$ cat src/rtl/hex_value_overlay.sv
// Pixel-pipeline overlay: renders an NDIGITS hex value as text at a fixed character cell and
// draws a screen border. Three register stages; the font ROM lookup runs between stage 2 and 3.
module hex_value_overlay #(
  parameter int unsigned NDIGITS      = 2,
  parameter int unsigned ZOOM         = 2,
  parameter int unsigned COL          = 9,
  parameter int unsigned ROW          = 8,
  parameter int unsigned FONT_WIDTH   = 8,
  parameter int unsigned BLINK_FRAMES = 30,
  parameter bit          VS_POL       = 1'b0,
  parameter int unsigned BORDER       = 5
) (
  input  logic                    px_clk,
  input  logic                    rst,
  input  logic                    hsync_in,
  input  logic                    vsync_in,
  input  logic                    activevideo_in,
  input  logic [9:0]              x_px,
  input  logic [9:0]              y_px,
  input  logic [4*NDIGITS-1:0]    value,
  input  logic [2:0]              fg_color,
  input  logic                    blink_en,
  input  logic                    lz_suppress,
  output logic [FONT_WIDTH-1:0]   char_code,
  output logic [9:0]              font_x,
  output logic [9:0]              font_y,
  input  logic                    font_bit,
  output logic [2:0]              rgb,
  output logic                    hsync,
  output logic                    vsync
);

  localparam int unsigned VW = 4 * NDIGITS;
  localparam int unsigned CW = (BLINK_FRAMES > 1) ? $clog2(BLINK_FRAMES) : 1;
  localparam int unsigned CS = 3 + ZOOM;
  localparam logic [9:0] COL_W    = 10'(COL);
  localparam logic [9:0] ROW_W    = 10'(ROW);
  localparam logic [9:0] NDIG_W   = 10'(NDIGITS);
  localparam logic [9:0] BORDER_W = 10'(BORDER);
  localparam logic [9:0] X_HI     = 10'(639 - BORDER);
  localparam logic [9:0] Y_HI     = 10'(479 - BORDER);
  localparam logic [CW-1:0] LAST_W = CW'(BLINK_FRAMES - 1);

  logic                  r_s1_hs, r_s1_vs, r_s1_av;
  logic                  r_s2_hs, r_s2_vs, r_s2_av;
  logic                  r_s3_hs, r_s3_vs, r_s3_av;
  logic [9:0]            r_s1_x, r_s1_y, r_s2_x, r_s2_y, r_s3_x, r_s3_y;
  logic [VW-1:0]         r_shadow;
  logic [CW-1:0]         r_frame_cnt;
  logic                  r_blink_phase;
  logic [FONT_WIDTH-1:0] r_char;

  logic                  w_capture;
  logic [9:0]            w_cx, w_cy, w_off;
  logic                  w_is_digit;
  logic [3:0]            w_nibble;
  logic                  w_upper_zero;
  logic                  w_lead_zero;
  logic [FONT_WIDTH-1:0] w_char;

  // Capture on the sync assertion edge so the digits only change between frames.
  assign w_capture = (vsync_in == VS_POL) && (r_s1_vs != VS_POL);

  // Three-stage pipeline of sync, video-enable and pixel coordinates.
  always_ff @(posedge px_clk or posedge rst) begin
    if (rst) begin
      {r_s1_hs, r_s1_vs, r_s1_av} <= '0;
      {r_s2_hs, r_s2_vs, r_s2_av} <= '0;
      {r_s3_hs, r_s3_vs, r_s3_av} <= '0;
      {r_s1_x, r_s1_y, r_s2_x, r_s2_y, r_s3_x, r_s3_y} <= '0;
    end else begin
      {r_s1_hs, r_s1_vs, r_s1_av} <= {hsync_in, vsync_in, activevideo_in};
      {r_s2_hs, r_s2_vs, r_s2_av} <= {r_s1_hs, r_s1_vs, r_s1_av};
      {r_s3_hs, r_s3_vs, r_s3_av} <= {r_s2_hs, r_s2_vs, r_s2_av};
      {r_s1_x, r_s1_y} <= {x_px, y_px};
      {r_s2_x, r_s2_y} <= {r_s1_x, r_s1_y};
      {r_s3_x, r_s3_y} <= {r_s2_x, r_s2_y};
    end
  end

  // Frame-coherent value shadow, frame counter and blink phase.
  always_ff @(posedge px_clk or posedge rst) begin
    if (rst) begin
      r_shadow      <= '0;
      r_frame_cnt   <= '0;
      r_blink_phase <= 1'b0;
    end else if (w_capture) begin
      r_shadow <= value;
      if (r_frame_cnt == LAST_W) begin
        r_frame_cnt   <= '0;
        r_blink_phase <= ~r_blink_phase;
      end else begin
        r_frame_cnt <= r_frame_cnt + 1'b1;
      end
    end
  end

  // Cell decode and character selection from the stage-1 pixel.
  always_comb begin
    w_cx         = r_s1_x >> CS;
    w_cy         = r_s1_y >> CS;
    w_off        = w_cx - COL_W;
    // w_off is only meaningful once cx >= COL has been established.
    w_is_digit   = r_s1_av && (w_cy == ROW_W) && (w_cx >= COL_W) && (w_off < NDIG_W);
    w_nibble     = 4'h0;
    w_lead_zero  = 1'b0;
    w_upper_zero = 1'b1;
    // Walk from the most significant digit, tracking whether everything so far is zero.
    for (int i = int'(NDIGITS) - 1; i >= 0; i--) begin
      w_upper_zero = w_upper_zero && (r_shadow[4*i +: 4] == 4'h0);
      if (w_off == 10'(int'(NDIGITS) - 1 - i)) begin
        w_nibble    = r_shadow[4*i +: 4];
        w_lead_zero = w_upper_zero && (i != 0);
      end
    end
    w_char = '0;
    if (w_is_digit && !(blink_en && r_blink_phase) && !(lz_suppress && w_lead_zero)) begin
      if (w_nibble < 4'd10) begin
        w_char = FONT_WIDTH'(8'h30 + {4'h0, w_nibble});
      end else begin
        w_char = FONT_WIDTH'(8'h37 + {4'h0, w_nibble});
      end
    end
  end

  // Register the character code so it lines up with the stage-2 coordinates.
  always_ff @(posedge px_clk or posedge rst) begin
    if (rst) begin
      r_char <= '0;
    end else begin
      r_char <= w_char;
    end
  end

  assign char_code = r_char;
  assign font_x    = r_s2_x >> ZOOM;
  assign font_y    = r_s2_y >> ZOOM;
  assign hsync     = r_s3_hs;
  assign vsync     = r_s3_vs;

  // Stage-3 colour: blanking, then glyph, then border.
  always_comb begin
    rgb = 3'b000;
    if (r_s3_av) begin
      if (font_bit) begin
        rgb = (fg_color == 3'b000) ? 3'b010 : fg_color;
      end else if ((r_s3_x < BORDER_W) || (r_s3_x > X_HI) ||
                   (r_s3_y < BORDER_W) || (r_s3_y > Y_HI)) begin
        rgb = 3'b001;
      end
    end
  end

endmodule

$ cat config.mk
export PLATFORM = asap7
export DESIGN_NAME = hex_value_overlay
export DESIGN_NICKNAME = d
export VERILOG_FILES = /design/src/rtl/hex_value_overlay.sv
export SDC_FILE = /design/constraint.sdc
export NUM_CORES = 1
export LEC_CHECK = 0
export BUFFER_PORTS_ARGS = -buffer_cell BUFx4_ASAP7_75t_R
export CAP_MARGIN = 20
export CORE_MARGIN = 2
export CORE_UTILIZATION = 59
export CORNER = WC
export DETAILED_ROUTE_END_ITERATION = 6
export PLACE_DENSITY_LB_ADDON = 0.2
export SKIP_CTS_REPAIR_TIMING = 1
export SLEW_MARGIN = 10
export SYNTH_ARGS = -nofsm -noshare
export SYNTH_HDL_FRONTEND = slang
export SYNTH_SLANG_ARGS = --single-unit
$ cat constraint.sdc
# times in ps, capacitances in fF
create_clock -name px_clk -period 740 [get_ports px_clk]
set_clock_uncertainty 5 [all_clocks]
set_input_delay 74 -clock px_clk [delete_from_list [all_inputs] [get_ports px_clk]]
set_output_delay 74 -clock px_clk [all_outputs]
set_load 5 [all_outputs]
Word level (Yosys, flattened, before mapping)
Cells that the tools add are included.
- add/subtract/negate cells: 4
- magnitude comparators: 7
- eq/ne operators: 3
- muxes and demuxes: 11
- bitwise gates (word level): 2
- reductions and logical operators: 17
- operators by type and width (kind ; count):
    $lt A10 B3 Y1 const B ; 2
    $add A6 B4 Y7 const A ; 2
    $mux W7 ; 2
    $eq A10 B1 Y1 const B ; 1
    $gt A10 B10 Y1 const B ; 1
    $gt A10 B9 Y1 const B ; 1
    $logic_not A10 Y1 ; 1
    $lt A10 B2 Y1 const B ; 1
    $mux W3 ; 3
    $logic_and A1 B1 Y1 ; 8
    $mux W4 ; 2
    $sub A5 B4 Y6 const B ; 1
    $add A5 B1 Y5 const B ; 1
    $eq A5 B4 Y1 const B ; 1
    $eq A5 B5 Y1 const B ; 1
    $ge A5 B4 Y1 const B ; 1
    $mux W5 ; 1
    $logic_not A4 Y1 ; 1
    $lt A4 B4 Y1 const B ; 1
    $logic_not A3 Y1 ; 1
    $logic_or A1 B1 Y1 ; 3
    $mux W1 ; 3
    $logic_not A1 Y1 ; 2
    $not A1 Y1 ; 2
    $reduce_and A2 Y1 ; 1
- register bits after elaboration: 91
- input bits: 39
- logic and storage cells: 63

Depth between registers and ports, before layout
Gate-level depths: netlist (run 1).
- depth after elaboration: 8
- gate-level depth with buffers: 6
- mapped depth without buffers: 5

Least setup slack after synthesis (run 1)
No wires, ideal clock.
- path kind: reg-to-reg
- from: register r_s1_x[7]
- to: register r_char[3], in the netlist char_code[3]
- arrival time: 334.3 ps
- required time: 699.0 ps
- slack: 364.7 ps
- stages on the path, launching flop included: 6
- buffers on the path: 0
- path through: DFFASRHQNx1 -> NAND2x1 -> OR5x1 -> OR4x1 -> NOR2x1 -> AND4x2
- cells in the longest elaborated chain, start to end: 8
- elaborated cells on any way between the ends: 20
- RTL lines (element ; line ; source):
    from (decl) ; 47 ; logic [9:0] r_s1_x, r_s1_y, r_s2_x, r_s2_y, r_s3_x, r_s3_y;
    from (signal assigned) ; 75 ; {r_s1_x, r_s1_y} <= {x_px, y_px};
    branches (longest 7 deep; another with $add A6 B4 Y7) ; - ;
    $mux W7 (*) ; 117 ; if (w_is_digit && !(blink_en && r_blink_phase) && !(lz_suppress && w_lead_zero)) begin
    via w_char[3] ; 59 ; logic [FONT_WIDTH-1:0] w_char;
    to (signal assigned) ; 131 ; r_char <= w_char;
    to (decl) ; 51 ; logic [FONT_WIDTH-1:0] r_char;
Mark *: on every way through the listed nets, which the timed path passes.
A chain may end at the register's enable or synchronous reset.

Final worst setup path (run 1)
- from: register r_s3_x[1]
- to: output port rgb[0]
- cells in the longest elaborated chain, start to end: 7
- elaborated cells on any way between the ends: 8
- RTL lines (element ; line ; source):
    from (decl) ; 47 ;
    from (signal assigned) ; 77 ; {r_s3_x, r_s3_y} <= {r_s2_x, r_s2_y};
    $lt A10 B3 Y1 or $gt A10 B10 Y1 (tied branches) ; 147 ; end else if ((r_s3_x < BORDER_W) || (r_s3_x > X_HI) ||
    $logic_or A1 B1 Y1 (*) (2 in series) ; 147 ;
    $logic_or A1 B1 Y1 (*) ; 148 ; (r_s3_y < BORDER_W) || (r_s3_y > Y_HI)) begin
    $mux W1 (*) ; 147 ;
    $mux W3 (*) ; 145 ; if (font_bit) begin
    $mux W3 (*) ; 144 ; if (r_s3_av) begin
    to (decl) ; 28 ; output logic [2:0] rgb,
Every way passes the cells marked *; elsewhere a longest branch is shown, timed or not.

==> summary.txt, run 1 <==
Status = complete, no violations
Final period util = 72.35%
Hold Path Class = input port to async pin
Row count = 32
Global-route usage over all layers = 5.611%
Clock Sinks = 89
Placed Area = 58.12 µm²
Worst-Margin Slew = 226.1 ps
Antenna fix cells = 0
Design area = 63.39 µm²
CP top delay family = flip-flops
Most frequent cells after synthesis = DFFASRHQNx1, INVx1, BUFx2, NAND2x1, OA21x2
H-tree depth = 3
CTS Buf Count = 9
Max-Cap Viols = 0
Final Hold Viols = 0
Syn Area/Cell = 0.1782 µm²
Share of layout cells above drive strength 1 = 35.47%
Final setup TNS = 0 ps
Seq/Total Area, Yosys = 71.16%
Power Dens Cells = 3150 mW/mm²
CP Capture Type = output port
Vias per std cell = 5.483
R2R depth = 4
Fmax = 1868 MHz
Synth top area cells = DFFASRHQNx1, INVx1, BUFx2
Initial Util = 61.59%
Routability congestion estimate = 0.5274
Clock Path Buffers = 2
Post-synth top area cell = DFFASRHQNx1
Reg2reg setup slack = 307 ps
Reg-to-reg endpoint = r_blink_phase$_DFFE_PP0P_
Register Area = 33.74 µm²
Ys Warns = 1
CP max FO = 2
Ys flop type = DFFASRHQNx1
Total number of vias = 2917
Data arrival, critical path = 456 ps
Largest net degree at the start of global routing = 68
Post-Syn Instances = 266
1st-iter DRT viols = 135
FFs w/ async S/R, synth = 100.0%
Buf/Inv on CP = 1
Final slew viol count = 0
Critical Path Start Type = flop
Top-count cell post-synth = DFFASRHQNx1
Maximum vdd drop = 1.306 mV
Final #Nets = 502
Antenna Nets Post-Route = 0
PortBufs = 66
WS Path Type = flop to output port
Crit. path cell count = 6
Yosys reg bits = 89
Rel. slew slack = 29.35%
Synth top area share = 71.16%
CP max-delay cell = DFFASRHQNx1
Unique masters post-synth = 29
Synthesized area = 47.41 µm²
Pre-Repair DR Iteration Count = 4
Die area = 168.1 µm²
Count of final setup violators = 0
Leak = 553.8 nW
Critical Path Source = r_s3_x[1]$_DFF_PP0_
First-pass GRT wire length = 1186 µm
Final WL = 836 µm
Final min period = 535.4 ps
I/O pin count = 72
Vias in the first global route = 2496
CP peak stage delay = 111 ps
Die width = 12.96 µm
Synth-to-layout area growth = 33.70%
Die Y = 12.96 µm
Grt ovf = 0
Core area = 76.98 µm²
FF-to-FF Start = r_s1_vs$_DFF_PP0_
Worst-skew pair later-pin latency = 102 ps
Crit-path most repeated cell = OA21x2
CP Cell Sequence = OA21x2 > OR5x1 > AND3x1 > OAI21x1 > OA21x2 > BUFx4
CP required = 661 ps
Multi-input gate area = 8.719 µm²
Residual DRC count = 0
Clk root buf = BUFx2
RSZ-0062 raised after global routing = no
WL/cell = 1.571 µm
Clock-pin slew on the worst setup and hold paths = 69 ps
DP HPWL = 584.9 µm
TritonCTS clock tree = built
Filler cells = 334
==> placed cells by master, fill, tap and decap left out <==
master / instances
OR2x2: 1
DFFASRHQNx1: 89
NAND2x1: 15
OA21x2: 13
TIELOx1: 5
OAI22x1: 3
BUFx8: 1
BUFx4: 66
OA22x2: 2
NOR2x1: 2
XNOR2x1: 1
XNOR2x2: 2
AND5x1: 1
INVx3: 3
OAI21x1: 5
AND3x1: 6
INVx1: 61
INVx5: 2
INVx4: 2
AO21x1: 6
AND4x1: 3
AND4x2: 1
AO32x1: 1
INVx2: 2
BUFx2: 64
AO22x1: 1
OR4x1: 6
OR3x1: 4
TIEHIx1: 89
AND2x2: 4
OR5x1: 4
OA211x2: 2
XOR2x2: 1
==> through the flow <==
stage | worst slack [ps] | instances | hold WS [ps] | utilization, % | power, mW
2_1_floorplan | 246.9 | 358 | 50.14 | - | 0.1378
3_3_place_gp | 313.8 | 462 | 62.36 | 75.49 | 0.1425
3_5_place_dp | 307.2 | 462 | 62.74 | 75.49 | 0.1433
4_1_cts | 209.2 | 478 | -36.53 | 77.23 | 0.1954
5_1_grt | 186.8 | 532 | 7.493 | 82.35 | 0.2062
6_report | 204.6 | 532 | 16.57 | 82.35 | 0.1997
==> registers in the layout, indices dropped and copies added, names as in the netlist, 5 cells and up <==
register and flops:
char_code 6, r_frame_cnt 5, r_s1_x 10, r_s1_y 10, r_s2_x 10, r_s2_y 10
r_s3_x 10, r_s3_y 10, r_shadow 8
==> power breakdown <==
part / internal, mW / switching (mW)
Combinational: 0.0183 / 0.0176
Clock: 0.0168 / 0.0379
Sequential: 0.100 / 0.00846
Total: 0.135 / 0.0640
==> worst max path at each step <==
stage / end / slack (ps)
global route: rgb[0] / 187
CTS: rgb[0] / 209
detailed placement: r_blink_phase$_DFFE_PP0P_ / 307
global placement: r_blink_phase$_DFFE_PP0P_ / 314
floorplan: char_code[0]$_DFF_PP0_ / 247
finish: rgb[0] / 205
==> layout make-up <==
class | instances | share of cell area [%]
Inverter | 64 | 4.531
Multi-Input combinational cell | 84 | 13.75
Timing Repair Buffer | 121 | 16.95
Sequential cell | 89 | 53.22
Tap cell | 64 | 2.944
Clock buffer | 10 | 1.311
Clock inverter | 6 | 0.8050
Tie cell | 94 | 6.486
==> logic make-up (layout without fill, tap and decap cells) <==
logic type	after synthesis	in the layout	synth area share, %
AO/OA/AOI/OAI	33	33	7.688
AND/OR/NAND/NOR	47	47	9.317
XOR/XNOR	4	4	1.384
other	2	94	0.1845
flip-flops	89	89	71.16
buffers and inverters	91	201	10.27
==> layer usage <==
layer  global-route usage [%]  up-vias  routed length [µm]
M1                          -     1094                   -
M3                      10.36      204                 414
M4                      3.070       44                 118
M6                          0        0                   0
M7                          0        -                   0
M2                      10.82     1575                 244
M5                      3.779        0                  58
No activity file was read; power rests on OpenSTA's default activity.
==> run 2: changes to the inputs <==
CORE_UTILIZATION = 55   (was 59)
clock period = 560 ps   (was 740 ps; I/O delays follow)
==> run 2 against run 1 <==
Routed wire length up 11%. Setup slack worse by 160 ps. Cell area increased by 5.8%. Non-clock buffer count is 36 higher. Sequential power grew 31%. Utilization is 0.33 points lower. Die area is 5.0% higher. Largest power group unchanged. Highest routed layer unchanged.
==> summary.txt, run 2 (synthesis gave the netlist of run 1 again) <==
Crit-path most repeated cell = OA21x2
Clock-pin slew on the worst setup and hold paths = 77 ps
Final Hold Viols = 0
Worst-Margin Slew = 140.9 ps
Critical Path Source = r_s3_x[1]$_DFF_PP0_
Largest net degree at the start of global routing = 82
CP Cell Sequence = OA21x2 > OR5x1 > AND3x1 > OAI21x1 > OA21x2 > BUFx4
Placed Area = 58.17 µm²
DP Worst Slack = 139.2 ps
Clk root buf = BUFx2
WL M2 = 271 µm
Core area = 81.79 µm²
Rel. slew slack = 55.98%
Residual DRC count = 0
First-pass GRT wire length = 1226 µm
Die area = 176.5 µm²
P_sw = 88.50 µW
Maximum vdd drop = 1.198 mV
H-tree depth = 3
Vias per std cell = 5.437
CP peak stage delay = 107 ps
Most common cell after layout, fill and taps aside = BUFx2
Placed cell count = 464
CP max-delay cell = DFFASRHQNx1
Filler cells = 314
Hold Path Depth = 4
PortBufs = 66
Worst-skew pair later-pin latency = 107 ps
Final #Nets = 538
M3 wire length = 494 µm
Row count = 33
Routability congestion estimate = 0.5309
Initial Util = 57.97%
Share of layout cells above drive strength 1 = 40.08%
Power Dens Cells = 4070 mW/mm²
I/O pin count = 72
Grt ovf = 0
CTS Buf Count = 9
Data arrival, critical path = 453 ps
Antenna fix cells = 0
Count of final setup violators = 0
Die Y = 13.28 µm
Final min period = 514.2 ps
Design area = 67.08 µm²
Hold path start = y_px[6]
Post-route worst setup slack = 45.81 ps
R2R depth = 4
Total number of vias = 3099
CP required = 499 ps
Die width = 13.28 µm
Reg power frac = 52.5%
Internal power = 183.9 µW
Buf/Inv on CP = 1
DP HPWL = 586.4 µm
Synth-to-layout area growth = 41.48%
Reg2reg setup slack = 134 ps
Commonest cells after routing, fill and taps aside = BUFx2, DFFASRHQNx1, TIEHIx1
WL/cell = 1.625 µm
Max-Cap Viols = 0
TritonCTS clock tree = built
Reg-to-reg endpoint = r_blink_phase$_DFFE_PP0P_
Antenna Nets Post-Route = 0
WS Path Type = flop to output port
Final setup TNS = 0 ps
CP top delay family = flip-flops
Fmax = 1945 MHz
Leak = 602.2 nW
Final slew viol count = 0
WHS Endpoint = r_s1_y[6]$_DFF_PP0_
M4 routed WL = 115 µm
Hold Path Class = input port to flop
Final WL = 926 µm
Sw frac = 32.41%
FF-to-FF Start = r_s1_vs$_DFF_PP0_
Vias in the first global route = 2502
Critical Path Start Type = flop
Clock network power share = 28.2%
CP max FO = 2
Pre-Repair DR Iteration Count = 4
Combinational share of power = 19.3%
CP Capture Type = output port
Clock Sinks = 89
Status = complete, no violations
Final period util = 91.82%
RSZ-0062 raised after global routing = no
Final Non-Filler Cells = 570
1st-iter DRT viols = 54
Global-route usage over all layers = 5.397%
Clock Path Buffers = 2
run 2: cell count changes in the layout (fill, tap and decap cells not counted):
cell	before	now
BUFx2	64	98
BUFx16f	0	2
CKINVDCx5p33	0	2
INVx3	3	1
BUFx10	0	1
BUFx8	1	0
INVx4	2	3
INVx5	2	1
run 2: power groups by stage:
stage          Combinational (mW)  Sequential (mW)  Clock, mW
2_1_floorplan              0.0377            0.144          0
3_3_place_gp               0.0419            0.147          0
3_5_place_dp               0.0425            0.147          0
4_1_cts                    0.0426            0.143     0.0775
5_1_grt                    0.0555            0.144     0.0820
6_report                   0.0526            0.143     0.0771
run 2: metrics by stage:
| step | hold WS (ps) | util [%] | total power, mW |
|---|---|---|---|
| after floorplan | 32.14 | - | 0.1820 |
| after global placement | 62.33 | 71.12 | 0.1884 |
| after detailed placement | 62.87 | 71.12 | 0.1894 |
| after CTS | -58.92 | 73.39 | 0.2635 |
| after global routing | 12.59 | 82.01 | 0.2819 |
| final | 20.35 | 82.01 | 0.2730 |
run 2: layout make-up:
class | instances | area, µm² | area share, %
Tie cell | 94 | 4.112 | 6.129
Timing Repair Buffer | 157 | 13.87 | 20.67
Tap cell | 66 | 1.925 | 2.869
Sequential cell | 89 | 33.74 | 50.29
Inverter | 64 | 2.872 | 4.282
Clock buffer | 10 | 0.8602 | 1.282
Multi-Input combinational cell | 84 | 8.719 | 13.00
Clock inverter | 6 | 0.9914 | 1.478
run 2: how the worst max path moves through the flow:
stage                     slack (ps)                        end  cells after the start
final                             46                     rgb[0]                      6
after global routing              24                     rgb[0]                      6
after CTS                         45                     rgb[0]                      6
after detailed placement         139  r_blink_phase$_DFFE_PP0P_                      4
after global placement           151  r_blink_phase$_DFFE_PP0P_                      4
after floorplan                   85     char_code[0]$_DFF_PP0_                      1
run 2: layer usage:
| layer | up-vias | track usage, % | share of wire [%] |
|---|---|---|---|
| M7 | - | 0 | 0 |
| M6 | 0 | 0 | 0 |
| M2 | 1676 | 10.60 | 29 |
| M5 | 0 | 2.858 | 4.8 |
| M3 | 214 | 10.23 | 53 |
| M4 | 43 | 3.125 | 12 |
| M1 | 1166 | - | - |
run 2: tightest hold or removal path: cells and delay by family:
kind,cells,cell delay [ps]
buffers and inverters,4,115
==> run 3: changes to the inputs <==
ABC_AREA = 1   (was unset)
CORE_UTILIZATION = 56   (was 55)
==> run 3 against run 2 <==
Global-route usage down 0.13 points. Register-to-register slack improved by 22 ps. Critical path depth stayed put. Sequential share of layout area shrank 1.4 points. Utilization down 2.0 points. Sequential power fell by 3%. Non-clock buffer count is 4 lower. Clock-buffer cell count up 1. Power is 1.4% lower. Cell area is 2.9% higher. Die area rose by 2.5%. Largest power group unchanged.
==> summary.txt, run 3 <==
Status = complete, no violations
Final Hold Viols = 0
CP top delay family = compound AO/OA/AOI/OAI gates
Seq/Total Area, Yosys = 67.42%
Clock network power share = 28.2%
Buf/Inv on CP = 1
Count of final setup violators = 0
TritonCTS clock tree = built
Hold Path Class = input port to async pin
Worst-Margin Slew = 259.6 ps
Antenna Nets Post-Route = 0
DP HPWL = 597.3 µm
Initial Util = 58.01%
I/O pin count = 72
Internal power = 182.8 µW
FF-to-FF Start = r_s1_x[5]$_DFF_PP0_
Top-count cell post-synth = DFFASRHQNx1
H-tree depth = 3
Vias per std cell = 5.132
Unique masters post-synth = 28
Clock-pin slew on the worst setup and hold paths = 66 ps
Synth top area share = 67.42%
First-pass GRT wire length = 1216 µm
Global-route usage over all layers = 5.270%
WS Path Type = flop to output port
P_sw = 85.70 µW
Pre-Repair DR Iteration Count = 4
Reg power frac = 51.8%
Fmax = 2157 MHz
FFs w/ async S/R, synth = 100.0%
Critical Path Start Type = flop
Largest net degree at the start of global routing = 76
CP max-delay cell = DFFASRHQNx1
Final #Nets = 559
Most common cell after layout, fill and taps aside = BUFx2
Ys flop type = DFFASRHQNx1
CP Capture Type = output port
Row count = 34
Grt ovf = 0
Total Power = 269.1 µW
CP Cell Sequence = AND2x2 > OA21x2 > AO21x1 > AOI21x1 > AOI21x1 > BUFx4
Final WL = 863 µm
RSZ-0062 raised after global routing = no
Final min period = 463.5 ps
Die width = 13.45 µm
Final setup TNS = 0 ps
Synth top area cells = DFFASRHQNx1, INVx1, BUFx2
Rel. slew slack = 18.88%
Synth-to-layout area growth = 37.91%
Die Y = 13.45 µm
Final slew viol count = 0
Ys Warns = 1
Synthesized area = 50.04 µm²
Reg2reg setup slack = 156 ps
Maximum vdd drop = 1.773 mV
WL/cell = 1.455 µm
Crit-path most repeated cell = AOI21x1
Commonest cells after routing, fill and taps aside = BUFx2, DFFASRHQNx1, TIEHIx1
Most frequent cells after synthesis = DFFASRHQNx1, INVx1, BUFx2, NOR2x1, AO21x1
Vias in the first global route = 2591
CP peak stage delay = 104 ps
CP required = 499 ps
Data arrival, critical path = 403 ps
Post-synth top area cell = DFFASRHQNx1
Residual DRC count = 0
PortBufs = 66
Combinational share of power = 20.0%
Share of layout cells above drive strength 1 = 40.00%
Leak = 617.8 nW
Total number of vias = 3043
CTS Buf Count = 9
Final period util = 82.77%
Power Dens Cells = 3900 mW/mm²
Clock Path Buffers = 2
R2R depth = 6
Yosys reg bits = 89
Worst-skew pair later-pin latency = 100 ps
Sw frac = 31.85%
CP max FO = 2
Core area = 86.26 µm²
1st-iter DRT viols = 36
Max-Cap Viols = 0
Clock Sinks = 89
Syn Area/Cell = 0.1731 µm²
Die area = 181.0 µm²
Routability congestion estimate = 0.4985
Post-Syn Instances = 289
Reg-to-reg endpoint = char_code[2]$_DFF_PP0_
Clk root buf = BUFx2
Antenna fix cells = 0
run 3: cell types whose count changed after synthesis, moves of 6 or more:
| cell | previous run | this run |
|---|---|---|
| NOR2x1 | 2 | 14 |
| NAND2x1 | 15 | 6 |
| OA21x2 | 13 | 4 |
| AOI21x1 | 0 | 8 |
| NAND3x1 | 0 | 8 |
| AO21x1 | 6 | 12 |
| NAND2x2 | 0 | 6 |
run 3: kinds of logic after synthesis:
group,Yosys count,share of synthesized area (%)
other cells,2,0.1748
xor+xnor,2,0.6410
simple gates,69,15.36
flops,89,67.42
buf+inv,97,10.23
compound gates,30,6.177
run 3: how the worst max path moves through the flow:
stage / from / end / slack [ps] / cells after the start
floorplan: rst / char_code[0]$_DFF_PP0_ / 85 / 1
global placement: r_s1_x[5]$_DFF_PP0_ / char_code[3]$_DFF_PP0_ / 174 / 6
detailed placement: r_s1_x[5]$_DFF_PP0_ / char_code[3]$_DFF_PP0_ / 165 / 6
CTS: r_s3_y[1]$_DFF_PP0_ / rgb[0] / 92 / 6
global route: r_s3_y[1]$_DFF_PP0_ / rgb[0] / 73 / 6
finish: r_s3_y[1]$_DFF_PP0_ / rgb[0] / 96 / 6
run 3: stage by stage:
stage               setup WS [ps]  hold slack [ps]  instances  cell area, µm²  util [%]
global route                72.50            4.558        593           69.01     80.00
CTS                         91.77           -54.93        508           62.81     72.82
detailed placement          165.1            62.66        492           61.15     70.89
finish                      96.47            1.093        593           69.01     80.00
floorplan                   84.93            32.14        381           54.06         -
global placement            173.7            62.23        492           61.15     70.89
run 3: power by group through the flow:
stage,logic (mW),clock network (mW),registers [mW]
CTS,0.0454,0.0771,0.139
global placement,0.0443,0,0.143
finish,0.0539,0.0758,0.139
global route,0.0567,0.0816,0.140
floorplan,0.0353,0,0.142
detailed placement,0.0452,0,0.143
run 3: per-layer routing:
metal	routed length [µm]	global-route usage, %	vias to the layer above
M1	-	-	1198
M2	280	10.42	1626
M3	448	10.10	181
M4	98	2.766	38
M5	35	2.810	0
M6	0	0	0
M7	0	0	-
run 3: final cells by class:
type                            count  area (µm²)
Inverter                           72       3.324
Tie cell                           94       4.112
Sequential cell                    89       33.74
Clock buffer                       11       1.006
Multi-Input combinational cell    101       11.10
Fill cell                         380       17.25
Timing Repair Buffer              153       13.09
Clock inverter                      5      0.6561
Tap cell                           68       1.983
